===== src/rtl/bnn_conv_multi.sv =====
// bnn_conv_multi: binary 3x3 XNOR-popcount convolution engine that applies
// NUM_KERNELS kernels to each of a sequence of square binary images in SRAM.
// Ports: clk/reset (sync, active-high); dut_run/dut_busy/dut_error control;
// dut_sram_read_address/sram_dut_read_data input SRAM read (1-cycle latency);
// dut_sram_write_address/_data/_enable output row writes;
// dut_wmem_read_address/wmem_dut_read_data weight SRAM read (1-cycle latency).
// Optional feature macro: BNN_CONV_THRESH_PROG_EN (per-kernel threshold in
// kernel word bits 12:9); when undefined the threshold is fixed at 5.
`timescale 1ns/1ps
module bnn_conv_multi #(
    parameter int DATA_W      = 16,
    parameter int ADDR_W      = 12,
    parameter int NUM_KERNELS = 4
) (
    input  logic              clk,
    input  logic              reset,
    input  logic              dut_run,
    output logic              dut_busy,
    output logic              dut_error,
    output logic [ADDR_W-1:0] dut_sram_read_address,
    input  logic [DATA_W-1:0] sram_dut_read_data,
    output logic [ADDR_W-1:0] dut_sram_write_address,
    output logic [DATA_W-1:0] dut_sram_write_data,
    output logic              dut_sram_write_enable,
    output logic [ADDR_W-1:0] dut_wmem_read_address,
    input  logic [DATA_W-1:0] wmem_dut_read_data
);

    localparam int NW = $clog2(DATA_W + 1);
    localparam int CW = (NW > 4) ? NW : 4;

    typedef enum logic [2:0] {
        S_IDLE,
        S_LOADW,
        S_HDR,
        S_CONV,
        S_DRAIN
    } state_e;

    state_e            state_q, state_d;
    logic [CW-1:0]     cnt_q;
    logic [3:0]        k_q;
    logic [NW-1:0]     n_q;
    logic [ADDR_W-1:0] base_q, rd_addr_q, wm_addr_q, ptr_q, wr_addr_q;
    logic [8:0]        kern_w_q [NUM_KERNELS];
    logic [3:0]        kern_t_q [NUM_KERNELS];
    logic [DATA_W-1:0] win_q [3];
    logic [8:0]        win_w_q;
    logic [3:0]        win_t_q;
    logic [NW-1:0]     win_n_q;
    logic              win_vld_q;
    logic [DATA_W-1:0] wr_data_q;
    logic              wr_en_q, busy_q, err_q;

    logic start, ld_en, hdr_en, conv_en, busy_d;
    logic hdr_term, hdr_bad, last_row, pre_last, last_k, wload_done;
    logic [ADDR_W-1:0] next_base;
    logic [3:0]        ld_thr;
    logic [8:0]        cur_w;
    logic [3:0]        cur_t;
    logic [DATA_W+1:0] win_ext [3];
    logic [3:0]        match;
    logic [DATA_W-1:0] conv_row;
    logic              unused_in;

    assign dut_busy               = busy_q;
    assign dut_error              = err_q;
    assign dut_sram_read_address  = rd_addr_q;
    assign dut_sram_write_address = wr_addr_q;
    assign dut_sram_write_data    = wr_data_q;
    assign dut_sram_write_enable  = wr_en_q;
    assign dut_wmem_read_address  = wm_addr_q;

    assign unused_in = ^wmem_dut_read_data;

    assign hdr_term = sram_dut_read_data == DATA_W'(255);
    assign hdr_bad  = !hdr_term &&
                      (sram_dut_read_data < DATA_W'(3) ||
                       sram_dut_read_data > DATA_W'(DATA_W));
    assign last_row   = cnt_q == CW'(n_q) - CW'(1);
    assign pre_last   = cnt_q == CW'(n_q) - CW'(2);
    assign last_k     = k_q == 4'(NUM_KERNELS - 1);
    assign wload_done = cnt_q == CW'(NUM_KERNELS);
    assign next_base  = base_q + ADDR_W'(n_q) + ADDR_W'(1);

`ifdef BNN_CONV_THRESH_PROG_EN
    assign ld_thr = (wmem_dut_read_data[12:9] > 4'd9) ? 4'd9
                                                     : wmem_dut_read_data[12:9];
`else
    assign ld_thr = 4'd5;
`endif

    always_comb begin
        cur_w = '0;
        cur_t = '0;
        for (int i = 0; i < NUM_KERNELS; i++) begin
            if (k_q == 4'(i)) begin
                cur_w = kern_w_q[i];
                cur_t = kern_t_q[i];
            end
        end
    end

    // State register
    always_ff @(posedge clk) begin
        if (reset) state_q <= S_IDLE;
        else       state_q <= state_d;
    end

    // Next-state logic
    always_comb begin
        state_d = state_q;
        unique case (state_q)
            S_IDLE:  if (dut_run) state_d = S_LOADW;
            S_LOADW: if (wload_done) state_d = S_HDR;
            S_HDR:   state_d = (hdr_term || hdr_bad) ? S_DRAIN : S_CONV;
            S_CONV:  if (last_row && last_k) state_d = S_HDR;
            S_DRAIN: state_d = S_IDLE;
            default: state_d = S_IDLE;
        endcase
    end

    // Output / control decode
    always_comb begin
        start   = 1'b0;
        ld_en   = 1'b0;
        hdr_en  = 1'b0;
        conv_en = 1'b0;
        busy_d  = state_d != S_IDLE;
        unique case (state_q)
            S_IDLE:  start   = dut_run;
            S_LOADW: ld_en   = 1'b1;
            S_HDR:   hdr_en  = 1'b1;
            S_CONV:  conv_en = 1'b1;
            default: ;
        endcase
    end

    // Zero-extend window rows so column offsets past the top bit read 0.
    always_comb begin
        for (int r = 0; r < 3; r++) win_ext[r] = {2'b00, win_q[r]};
    end

    always_comb begin
        conv_row = '0;
        match    = '0;
        for (int c = 0; c < DATA_W; c++) begin
            match = '0;
            for (int r = 0; r < 3; r++) begin
                for (int o = 0; o < 3; o++) begin
                    match = match +
                        {3'b000, ~(win_w_q[3*r+o] ^ win_ext[r][c+o])};
                end
            end
            conv_row[c] = (match >= win_t_q) && (c + 2 < int'(win_n_q));
        end
    end

    // Datapath
    always_ff @(posedge clk) begin
        if (reset) begin
            cnt_q     <= '0;
            k_q       <= '0;
            n_q       <= '0;
            base_q    <= '0;
            rd_addr_q <= '0;
            wm_addr_q <= '0;
            ptr_q     <= '0;
            wr_addr_q <= '0;
            wr_data_q <= '0;
            wr_en_q   <= 1'b0;
            busy_q    <= 1'b0;
            err_q     <= 1'b0;
            win_vld_q <= 1'b0;
            win_w_q   <= '0;
            win_t_q   <= '0;
            win_n_q   <= '0;
            for (int i = 0; i < NUM_KERNELS; i++) begin
                kern_w_q[i] <= '0;
                kern_t_q[i] <= '0;
            end
            for (int r = 0; r < 3; r++) win_q[r] <= '0;
        end else begin
            busy_q    <= busy_d;
            win_vld_q <= conv_en && (cnt_q >= CW'(2));
            wr_en_q   <= win_vld_q;
            if (win_vld_q) begin
                wr_data_q <= conv_row;
                wr_addr_q <= ptr_q;
                ptr_q     <= ptr_q + ADDR_W'(1);
            end
            if (start) begin
                err_q     <= 1'b0;
                base_q    <= '0;
                rd_addr_q <= '0;
                ptr_q     <= '0;
                wm_addr_q <= ADDR_W'(1);
                cnt_q     <= '0;
            end
            if (ld_en) begin
                wm_addr_q <= wm_addr_q + ADDR_W'(1);
                cnt_q     <= cnt_q + CW'(1);
                for (int i = 0; i < NUM_KERNELS; i++) begin
                    if (cnt_q == CW'(i + 1)) begin
                        kern_w_q[i] <= wmem_dut_read_data[8:0];
                        kern_t_q[i] <= ld_thr;
                    end
                end
                // Header address was presented during LOADW; prefetch row 1.
                if (wload_done) rd_addr_q <= rd_addr_q + ADDR_W'(1);
            end
            if (hdr_en) begin
                rd_addr_q <= rd_addr_q + ADDR_W'(1);
                k_q       <= '0;
                cnt_q     <= '0;
                if (!hdr_term && !hdr_bad) n_q <= sram_dut_read_data[NW-1:0];
                if (hdr_bad) err_q <= 1'b1;
            end
            if (conv_en) begin
                win_q[0] <= win_q[1];
                win_q[1] <= win_q[2];
                win_q[2] <= sram_dut_read_data;
                win_w_q  <= cur_w;
                win_t_q  <= cur_t;
                win_n_q  <= n_q;
                cnt_q    <= last_row ? '0 : cnt_q + CW'(1);
                // One row early, steer reads to the re-stream or next header
                // so consecutive passes run back to back.
                if (pre_last)
                    rd_addr_q <= last_k ? next_base : base_q + ADDR_W'(1);
                else
                    rd_addr_q <= rd_addr_q + ADDR_W'(1);
                if (last_row) begin
                    if (last_k) base_q <= next_base;
                    else        k_q    <= k_q + 4'd1;
                end
            end
        end
    end

endmodule

===== config.mk =====
export PLATFORM = ihp-sg13g2
export DESIGN_NAME = bnn_conv_multi
export DESIGN_NICKNAME = d
export VERILOG_FILES = /design/src/rtl/bnn_conv_multi.sv
export SDC_FILE = /design/constraint.sdc
export NUM_CORES = 1
export LEC_CHECK = 0
export BUFFER_PORTS_ARGS = -buffer_cell sg13g2_buf_4
export CAP_MARGIN = 10
export CORE_MARGIN = 25
export CORE_UTILIZATION = 30
export CTS_BUF_LIST = sg13g2_buf_8
export CTS_CLUSTER_SIZE = 5
export DETAILED_ROUTE_END_ITERATION = 7
export PLACE_DENSITY = 0.46
export SYNTH_ARGS = -nofsm -noshare
export SYNTH_HDL_FRONTEND = slang
export SYNTH_SLANG_ARGS = --single-unit

===== constraint.sdc =====
create_clock -name clk -period 4.1 [get_ports clk]
set_clock_uncertainty 0.05 [all_clocks]
set_input_delay 0.41 -clock clk [delete_from_list [all_inputs] [get_ports clk]]
set_output_delay 0.41 -clock clk [all_outputs]
set_load 0.01 [all_outputs]

==> results.ini, run 1 <==
[placed_design]
sum_of_net_half_perimeters_after_detailed_placement_um = 50000
instance_area_at_placement_um2 = 29400
gpl.final_weighted_congestion = 0.498
port_buffers = 82
dp.cells = 2186
detailedPlace.worstSlack_ps = 1100

[sta]
post-route-min-period_ps = 3010
hold_viol_final = 0
timing_max_transition_violations_final = 0
layout_setup_ws_ps = 1090
unrepaired_setup_endpoints_after_global_routing = no
maxSlewHeadroom_pct = 74.0
final.period_utilization_pct = 73.3
achievable-frequency_ghz = 0.333
drv_fanout = 1
fin_tns_setup_ps = 0
max_slew.worst_pin.slew_ps = 652
final-setup-viol-count = 0

[logic_synthesis]
netlist_instances = 2001
yosys_register_bits = 200
synth.distinct_cells = 32
synth_top_cells_by_count = 311 x sg13g2_nand2_1, 234 x sg13g2_xnor2_1, 200 x sg13g2_dfrbpq_1
synth_top_flop_cell = sg13g2_dfrbpq_1
synth-warning-count = 1
synth_area_per_cell_um2 = 13.8
synthDominantAreaCellType = sg13g2_dfrbpq_1
syn_area_um2 = 27600
synth_top_cell_area_share_pct = 35.5
synth_area_leaders = sg13g2_dfrbpq_1 36%, sg13g2_xnor2_1 12%, sg13g2_nand2_1 8.2%
yosysMostFrequentCell = sg13g2_nand2_1
sequential_cell_area_fraction_in_the_yosys_report_pct = 35.5

[floorplanning]
ios = 90
fp.dieArea_um2 = 125000
n_tap_cell = 0
die_height_um = 353
fp.dieW_um = 353
rows = 79
initial_core_util_pct = 30.5
floorplan.core_area_um2 = 90300

[finish]
layout.cell_area.non_filler_um2 = 30600
num-nets-final = 2272
finalNonFillerCells = 2243
antennaDiodeCount = 0
post_route_cells_drive_above_1_share_pct = 6.11
synthToLayoutAreaGrowth_pct = 10.9

[drt]
drc = 0
num_vias = 13200
drt-wirelength-per-cell_um = 28.3
drtIter0Drc = 640
drt_pass1_iterations = 4
final_antenna_net_count = 0
detail_route.wirelength_um = 63400
viasPerCell = 5.87

[clock_network]
clkSlewWorstSetupHoldPaths_ps = 30
cts_htree_levels = 5
cts_resized = 0
cts.sinks = 200
tritoncts.num_buffers = 49
cts_tree = done
worst_skew_pair.late_latency_ps = 350
cts.root.buffer_cell = sg13g2_buf_8
cts-hold-fix-buffers = 0
postCtsSetupBuffers = 0
max-clock-path-buffers = 3

[grt]
grt_pass1_vias = 13500
antenna_violations_before_repair = 0
global_route.usage.total_pct = 6.61
maximum_number_of_pins_on_one_net_before_global_route_repair = 17
grt.overflow.total = 0
global_route_wire_length_before_repair_um = 96300

[worst_setup_path]
crit_type = reg2reg
path_delay_family = XOR/XNOR gates
cpMaxStageDelayCell = sg13g2_xnor2_1
worstPathRequired_ps = 4270
critical_path.max_fanout = 8
cp.arrival_ps = 3180
critPathMaxStageDelay_ps = 580
crit_path_cell_trace = xnor2_1, xnor2_1, xnor2_1, buf_1, xnor2_1, xnor2_1, a221oi_1, o21ai_1, a221oi_1, o21ai_1
crit_path_capture_type = flip-flop
critical_path.n_buffers_inverters = 1
worst_path_most_repeated_cell = sg13g2_xnor2_1
critical_path.startpoint_type = flip-flop

[run_status]
result_of_the_run = finished, violations left
violations = max-fanout violations

[run]
timing.max_cap.violations = 0

[worst_hold_path]
worstHoldPathType = in2reg

[power_and_ir_drop]
leakagePower_uw = 3.83
power.density_nw_per_um2 = 140
ir_worst_vdd_uv = 3090

flip-flops by register name, indices dropped and copies added, names as in the netlist, 9 cells and up:
name                    cells
ptr_q                      12
dut_sram_read_address      12
dut_wmem_read_address      12
win_w_q                     9
dut_sram_write_address     12
win_q                      48
base_q                     12
dut_sram_write_data        16
kern_w_q                   36
where the power goes:
group | switching [µW] | total (µW) | internal, µW
clock network | 594 | 1480 | 883
logic | 89.2 | 126 | 37.0
registers | 6.00 | 2660 | 2650
cell families (layout without fill, tap and decap cells):
family	after synthesis	in the layout	synth area share [%]
simple gates	743	743	22.3
compound gates	414	414	14.7
xor+xnor	346	346	18.2
buf+inv	268	311	7.28
flops	200	200	35.5
mux	29	29	1.98
other cells	1	200	0.0263
per-stage QoR:
stage	total power [µW]	hold WS [ps]	util (%)
after floorplan	2760	221	-
after global placement	2810	226	32.5
after detailed placement	2810	233	32.5
after CTS	4300	128	33.9
after global routing	4410	116	33.9
final	4270	184	33.9
final timing paths:
check	from	to	slack, ps	cells past startpoint
setup / recovery	win_w_q[1]$_SDFFE_PP0P_	dut_sram_write_data[3]$_SDFFE_PP0P_	1090	10
hold / removal	wmem_dut_read_data[5]	kern_w_q[1][5]$_SDFFCE_PN0P_	180	3
setup reg to reg	win_w_q[1]$_SDFFE_PP0P_	dut_sram_write_data[3]$_SDFFE_PP0P_	1090	10
hold reg to reg	dut_sram_write_data[9]$_SDFFE_PP0P_	dut_sram_write_data[9]$_SDFFE_PP0P_	230	2
cell usage in the layout, fill, tap and decap left out, drive strengths merged:
| master | netlist | layout |
|---|---|---|
| mux4 | 1 | 1 |
| nor2 | 139 | 139 |
| and3 | 12 | 12 |
| tiehi | 1 | 200 |
| a21oi | 196 | 196 |
| a22oi | 32 | 32 |
| dfrbpq | 200 | 200 |
| mux2 | 28 | 28 |
| or3 | 10 | 10 |
| nor4 | 16 | 16 |
| a221oi | 30 | 30 |
| nand3 | 54 | 54 |
| nand3b | 16 | 16 |
| or2 | 15 | 15 |
| and2 | 42 | 42 |
| o21ai | 137 | 137 |
| buf | 225 | 260 |
| nand4 | 16 | 16 |
| inv | 43 | 51 |
| and4 | 6 | 6 |
| nor3 | 45 | 45 |
| xnor2 | 234 | 234 |
| a21o | 19 | 19 |
| nand2 | 311 | 311 |
| xor2 | 112 | 112 |
| nor2b | 26 | 26 |
| nand2b | 35 | 35 |
layer usage:
layer	track usage, %	up-vias	routed length [µm]
Metal2	14.9	5983	31900
Metal1	-	7011	-
Metal3	11.7	180	30500
Metal5	0	-	0
Metal4	0.0601	0	998
area by class of cell:
cell class | count | area, µm²
Multi-Input combinational cell | 1532 | 15800
Clock buffer | 49 | 1160
Timing Repair Buffer | 211 | 2130
Tie cell | 200 | 1450
Inverter | 43 | 234
Fill cell | 6023 | 59700
Sequential cell | 200 | 9800
Clock inverter | 8 | 43.5
worst min-delay path, delay by kind of cell:
| kind | cells | cell delay [ps] |
|---|---|---|
| buffers and inverters | 1 | 60 |
| AOI/OAI and AO/OA | 1 | 40 |
| and+or+nand+nor | 1 | 30 |
(Power assumes the default switching activity.)
==> run 2, diff against run 1 <==
Clock period 4.1 ns to 2.81 ns, I/O delays scaled along.
==> run 2 against run 1 <==
The flow still finishes with violations (max-fanout violations). Count of clock-buffer cells in the layout stayed put. Sequential power up 46%. First-iteration DRC count is 25% lower. Power is 46% higher. Sequential share of layout area shrank 0.20 points. Worst hold slack lost 120 ps. Die area unchanged. Combinational power is 48% higher. Critical path depth is 1 higher. Register-to-register slack got worse by 780 ps. Global-route usage is essentially flat. Fmax rose by 20%. Critical path type unchanged. Largest cell class unchanged. Largest power group unchanged.
==> results.ini, run 2 (same netlist as run 1, synthesis figures left out) <==
[run_status]
result_of_the_run = finished, violations left
violations = max-fanout violations

[sta]
fin_tns_setup_ps = 0  ; unchanged
hold_viol_final = 0  ; unchanged
final-setup-viol-count = 0  ; unchanged
max_slew.worst_pin.slew_ps = 635  ; -17.2 ps
final.period_utilization_pct = 88.9  ; +16 points
drv_fanout = 1  ; unchanged
unrepaired_setup_endpoints_after_global_routing = no
whs_ps = 59.1  ; -125 ps
post-route-min-period_ps = 2500  ; -509 ps
achievable-frequency_ghz = 0.400  ; +20%
timing_max_transition_violations_final = 0  ; unchanged
maxSlewHeadroom_pct = 74.7  ; +0.69 points

[worst_setup_path]
crit_path_cell_trace = xnor2_1, xnor2_1, xnor2_1, xnor2_1, buf_2, buf_1, or2_1, nand4_1, o21ai_1, and4_1, or3_1
worst_path_most_repeated_cell = sg13g2_xnor2_1
crit_path_capture_type = flip-flop
r2r-end = dut_sram_write_data[10]$_SDFFE_PP0P_
cpMaxStageDelayCell = sg13g2_xnor2_1
worst_r2r_path_depth = 11  ; +1
critical_path.startpoint_type = flip-flop
cp.arrival_ps = 2690  ; -490 ps
critPathMaxStageDelay_ps = 430  ; -150 ps
critical_path.max_fanout = 7  ; -1
worstPathRequired_ps = 3000  ; -1270 ps
r2r_setup_slack_ps = 310  ; -780 ps
reg2reg_from = win_w_q[1]$_SDFFE_PP0P_
crit_type = reg2reg

[worst_hold_path]
min-delay-start = wmem_dut_read_data[5]
worst_hold_path.num_cells = 3  ; unchanged
worstHoldPathType = in2reg
worst_hold_path.endpoint = kern_w_q[1][5]$_SDFFCE_PN0P_

[finish]
antennaDiodeCount = 0  ; unchanged
largest_reg_flops = 48  ; unchanged
synthToLayoutAreaGrowth_pct = 11.5
final.fill_count = 6016  ; -0.12%
most_flop_heavy_register = win_q
post_route_cells_drive_above_1_share_pct = 6.33  ; +0.22 points
seq_area_um2 = 9800  ; unchanged
final_common_cell = sg13g2_nand2_1
layout.cells.most_common_list = 311 x sg13g2_nand2_1, 234 x sg13g2_xnor2_1, 200 x sg13g2_dfrbpq_1, 200 x sg13g2_tiehi, 196 x sg13g2_a21oi_1
num-nets-final = 2289  ; +0.75%
multiInputGateArea_um2 = 15800  ; unchanged
finalNonFillerCells = 2260  ; +0.76%

[grt]
maximum_number_of_pins_on_one_net_before_global_route_repair = 17  ; unchanged
grt.overflow.total = 0  ; unchanged
global_route.usage.total_pct = 6.59  ; -0.018 points
global_route_wire_length_before_repair_um = 95600  ; -0.73%
grt_pass1_vias = 13400  ; -0.73%
antenna_violations_before_repair = 0  ; unchanged

[drt]
drc = 0  ; unchanged
drt-wirelength-per-cell_um = 28.1  ; -0.71%
detail_route.wirelength_um = 63500  ; about the same
num_vias = 13300  ; +0.96%
drtIter0Drc = 480  ; -25%
viasPerCell = 5.89  ; +0.20%
final_antenna_net_count = 0  ; unchanged
drt_pass1_iterations = 5  ; +1

[clock_network]
max-clock-path-buffers = 3  ; unchanged
worst_skew_pair.late_latency_ps = 360  ; about the same
cts_htree_levels = 5  ; unchanged
cts_resized = 0  ; unchanged
cts_tree = done
cts.root.buffer_cell = sg13g2_buf_8
tritoncts.num_buffers = 49  ; unchanged
cts.sinks = 200  ; unchanged
clkSlewWorstSetupHoldPaths_ps = 30  ; about the same
postCtsSetupBuffers = 0  ; unchanged

[floorplanning]
fp.dieArea_um2 = 125000  ; unchanged
initial_core_util_pct = 30.5  ; unchanged
floorplan.core_area_um2 = 90300  ; unchanged
fp.dieW_um = 353  ; unchanged
rows = 79  ; unchanged
die_height_um = 353  ; unchanged
n_tap_cell = 0  ; unchanged
ios = 90  ; unchanged

[placed_design]
gpl.final_weighted_congestion = 0.498  ; about the same
port_buffers = 82  ; unchanged
sum_of_net_half_perimeters_after_detailed_placement_um = 49900  ; -0.35%
dp.cells = 2197  ; +0.50%

[power_and_ir_drop]
power.density_nw_per_um2 = 202  ; +45%
ir_worst_vdd_uv = 7610  ; +150%
leakagePower_uw = 3.82  ; -0.28%

[run]
timing.max_cap.violations = 0  ; unchanged

-- run 2: worst max-delay path: cells and delay by family (launching register included) --
family | cells | cell delay, ps
XOR/XNOR | 4 | 1060
AND/OR/NAND/NOR | 4 | 490
buffers and inverters | 2 | 380
flip-flops | 1 | 270
AO/OA/AOI/OAI | 1 | 120
-- run 2: layer usage --
metal	global-route usage, %	routed length (µm)
Metal5	0	2
Metal4	0	1280
Metal3	11.7	30400
Metal2	15.0	31700
-- run 2: worst max path at each step --
stage / from / end / slack [ps] / depth (start not counted)
after CTS: win_w_q[1]$_SDFFE_PP0P_ / dut_sram_write_data[10]$_SDFFE_PP0P_ / 310 / 11
after detailed placement: win_w_q[1]$_SDFFE_PP0P_ / dut_sram_write_data[10]$_SDFFE_PP0P_ / 310 / 11
after global placement: win_w_q[1]$_SDFFE_PP0P_ / dut_sram_write_data[10]$_SDFFE_PP0P_ / 330 / 11
after floorplan: win_w_q[1]$_SDFFE_PP0P_ / dut_sram_write_data[12]$_SDFFE_PP0P_ / 900 / 13
final: win_w_q[1]$_SDFFE_PP0P_ / dut_sram_write_data[10]$_SDFFE_PP0P_ / 310 / 11
after global routing: win_w_q[1]$_SDFFE_PP0P_ / dut_sram_write_data[10]$_SDFFE_PP0P_ / 170 / 11
-- run 2: layout make-up --
cell class | instances | area share [%]
multi-input combinational | 1532 | 51.3
sequential | 200 | 31.8
timing repair buffer | 228 | 7.52
tie | 200 | 4.72
clock buffer | 49 | 3.76
inverter | 43 | 0.761
clock inverter | 8 | 0.142
-- run 2: what timing repair did --
item	CTS	global route
hold buffers	0	6
setup endpoints to repair	0	0
hold endpoints to repair	0	6
-- run 2: report_power, final --
| part | switching, µW | internal [µW] |
|---|---|---|
| sequential | 9.44 | 3870 |
| clock | 870 | 1290 |
| combinational | 128 | 57.8 |
-- run 2: through the flow --
stage	worst slack (ps)	instance area [µm²]	power [µW]	util (%)
floorplan	901	29000	4030	-
global placement	325	29500	4100	32.6
detailed placement	307	29500	4100	32.6
CTS	306	30700	6280	34.0
global route	171	30800	6430	34.1
finish	313	30800	6230	34.1
==> run 3, diff against run 2 <==
Settings changed: CORE_UTILIZATION 30 to 64, PLACE_DENSITY 0.46 to 0.86, REMOVE_ABC_BUFFERS set to 1.
==> run 3 against run 2 <==
The run still ends with max-fanout violations unresolved. Sequential share of layout area increased by 0.14 points. Critical path depth down 2. Non-clock buffer count fell by 11. Die area decreased by 47%. Design area is 0.44% lower. Global-route usage up 4.3 points. Core utilization increased by 38 points. Fmax decreased by 0.87%. Clock power barely moved. Flip-flop and latch count stayed put. Critical endpoint is now dut_sram_write_data[3]$_SDFFE_PP0P_.
==> results.ini, run 3 (same netlist as run 1, synthesis figures left out) <==
[run_status]
result_of_the_run = finished, violations left
violations = max-fanout violations

[clock_network]
postCtsSetupBuffers = 0  ; unchanged
worst_skew_pair.late_latency_ps = 320  ; -40 ps
tritoncts.num_buffers = 49  ; unchanged
cts.sinks = 200  ; unchanged
clkSlewWorstSetupHoldPaths_ps = 30  ; about the same
cts-hold-fix-buffers = 0  ; unchanged
cts_tree = done
cts_htree_levels = 5  ; unchanged
max-clock-path-buffers = 3  ; unchanged
cts.root.buffer_cell = sg13g2_buf_8
cts_resized = 0  ; unchanged

[grt]
grt.overflow.total = 0  ; unchanged
global_route_wire_length_before_repair_um = 87200  ; -8.8%
global_route.usage.total_pct = 10.9  ; +4.3 points
maximum_number_of_pins_on_one_net_before_global_route_repair = 17  ; unchanged
antenna_violations_before_repair = 0  ; unchanged
grt_pass1_vias = 13400  ; -0.45%

[floorplanning]
initial_core_util_pct = 65.3  ; +35 points
ios = 90  ; unchanged
n_tap_cell = 0  ; unchanged
fp.dieArea_um2 = 66400  ; -47%
die_height_um = 258  ; -27%
floorplan.core_area_um2 = 42200  ; -53%
fp.dieW_um = 258  ; -27%
rows = 54  ; -32%

[sta]
maxSlewHeadroom_pct = 75.6  ; +0.89 points
whs_ps = 93.5  ; +34.4 ps
unrepaired_setup_endpoints_after_global_routing = no
timing_max_transition_violations_final = 0  ; unchanged
final.period_utilization_pct = 89.6  ; +0.78 points
max_slew.worst_pin.slew_ps = 613  ; -22.2 ps
drv_fanout = 1  ; unchanged
final-setup-viol-count = 0  ; unchanged
post-route-min-period_ps = 2520  ; +21.9 ps
hold_viol_final = 0  ; unchanged
achievable-frequency_ghz = 0.397  ; -0.87%
fin_tns_setup_ps = 0  ; unchanged

[drt]
drt-wirelength-per-cell_um = 24.5  ; -13%
drc = 0  ; unchanged
final_antenna_net_count = 0  ; unchanged
detail_route.wirelength_um = 55100  ; -13%
drtIter0Drc = 909  ; +89%
viasPerCell = 6.18  ; +5.0%
num_vias = 13900  ; +4.5%
drt_pass1_iterations = 4  ; -1

[power_and_ir_drop]
power.density_nw_per_um2 = 202  ; -0.23%
leakagePower_uw = 0.883  ; -77%
ir_worst_vdd_uv = 7650  ; +0.55%

[worst_setup_path]
path_delay_family = XOR/XNOR gates
critical_path.startpoint_type = flip-flop
critPathMaxStageDelay_ps = 630  ; +200 ps
critical_path.n_buffers_inverters = 0  ; -2
critical_path.max_fanout = 8  ; +1
crit_path_capture_type = flip-flop
worst_path_most_repeated_cell = sg13g2_xnor2_1
crit_path_cell_trace = xnor2_1, xnor2_1, xnor2_1, xnor2_1, xnor2_1, a221oi_1, o21ai_1, a221oi_1, o21ai_1
cp.arrival_ps = 2660  ; -30 ps
crit_type = reg2reg
cpMaxStageDelayCell = sg13g2_xnor2_1
worstPathRequired_ps = 2950  ; -50 ps

[finish]
post_route_cells_drive_above_1_share_pct = 6.31  ; -0.014 points
layout.cells.most_common_list = 311 x sg13g2_nand2_1, 234 x sg13g2_xnor2_1, 200 x sg13g2_dfrbpq_1, 200 x sg13g2_tiehi, 196 x sg13g2_a21oi_1
final_common_cell = sg13g2_nand2_1
synthToLayoutAreaGrowth_pct = 11.1
largest_reg_flops = 48  ; unchanged
antennaDiodeCount = 0  ; unchanged
most_flop_heavy_register = win_q
num-nets-final = 2278  ; -0.48%

[worst_hold_path]
worstHoldPathType = in2reg

[placed_design]
gpl.final_weighted_congestion = 0.505  ; +1.3%
sum_of_net_half_perimeters_after_detailed_placement_um = 43000  ; -14%
port_buffers = 82  ; unchanged

[run]
timing.max_cap.violations = 0  ; unchanged

[run 3: final timing paths]
check                           cells past startpoint                             endpoint                                start  slack (ps)
worst max register to register                      9  dut_sram_write_data[3]$_SDFFE_PP0P_              win_w_q[1]$_SDFFE_PP0P_         290
worst min-delay path                                3         kern_w_q[1][4]$_SDFFCE_PN0P_                wmem_dut_read_data[4]          90
worst min register to register                      2  dut_sram_write_data[9]$_SDFFE_PP0P_  dut_sram_write_data[9]$_SDFFE_PP0P_         230
worst max-delay path                                9  dut_sram_write_data[3]$_SDFFE_PP0P_              win_w_q[1]$_SDFFE_PP0P_         290
[run 3: tightest hold or removal path, stage by stage]
cell and delay (ps):
sg13g2_buf_4 70, sg13g2_nand2_1 30, sg13g2_o21ai_1 40
[run 3: cell type report]
| cell class | count | area (µm²) |
|---|---|---|
| clock buffers | 49 | 1160 |
| inverters | 43 | 234 |
| tie cells | 200 | 1450 |
| flip-flops and latches | 200 | 9800 |
| fillers | 1968 | 11600 |
| multi-input cells | 1532 | 15800 |
| repair buffers | 217 | 2180 |
| clock inverters | 8 | 43.5 |
[run 3: layer usage]
layer	share of wire (%)	GRT usage, %	wire (µm)
Metal2	52	28.3	28600
Metal3	42	16.4	23100
Metal4	6.2	0.356	3430
Metal5	0	0	0
[run 3: power by group]
part	switching, µW	internal, µW	total [µW]
combinational	126	53.1	180
clock	837	1290	2130
sequential	9.30	3870	3880
total	973	5210	6190
[run 3: metrics by stage]
stage / utilization (%) / total power (µW) / worst slack (ps) / std cells / area (µm²)
floorplan: - / 4000 / -1200 / 1975 / 27300
detailed placement: 69.7 / 4090 / 335 / 2192 / 29400
global route: 72.5 / 6340 / 155 / 2249 / 30600
CTS: 72.5 / 6200 / 330 / 2249 / 30600
finish: 72.5 / 6190 / 291 / 2249 / 30600
global placement: 69.7 / 4080 / 443 / 2192 / 29400
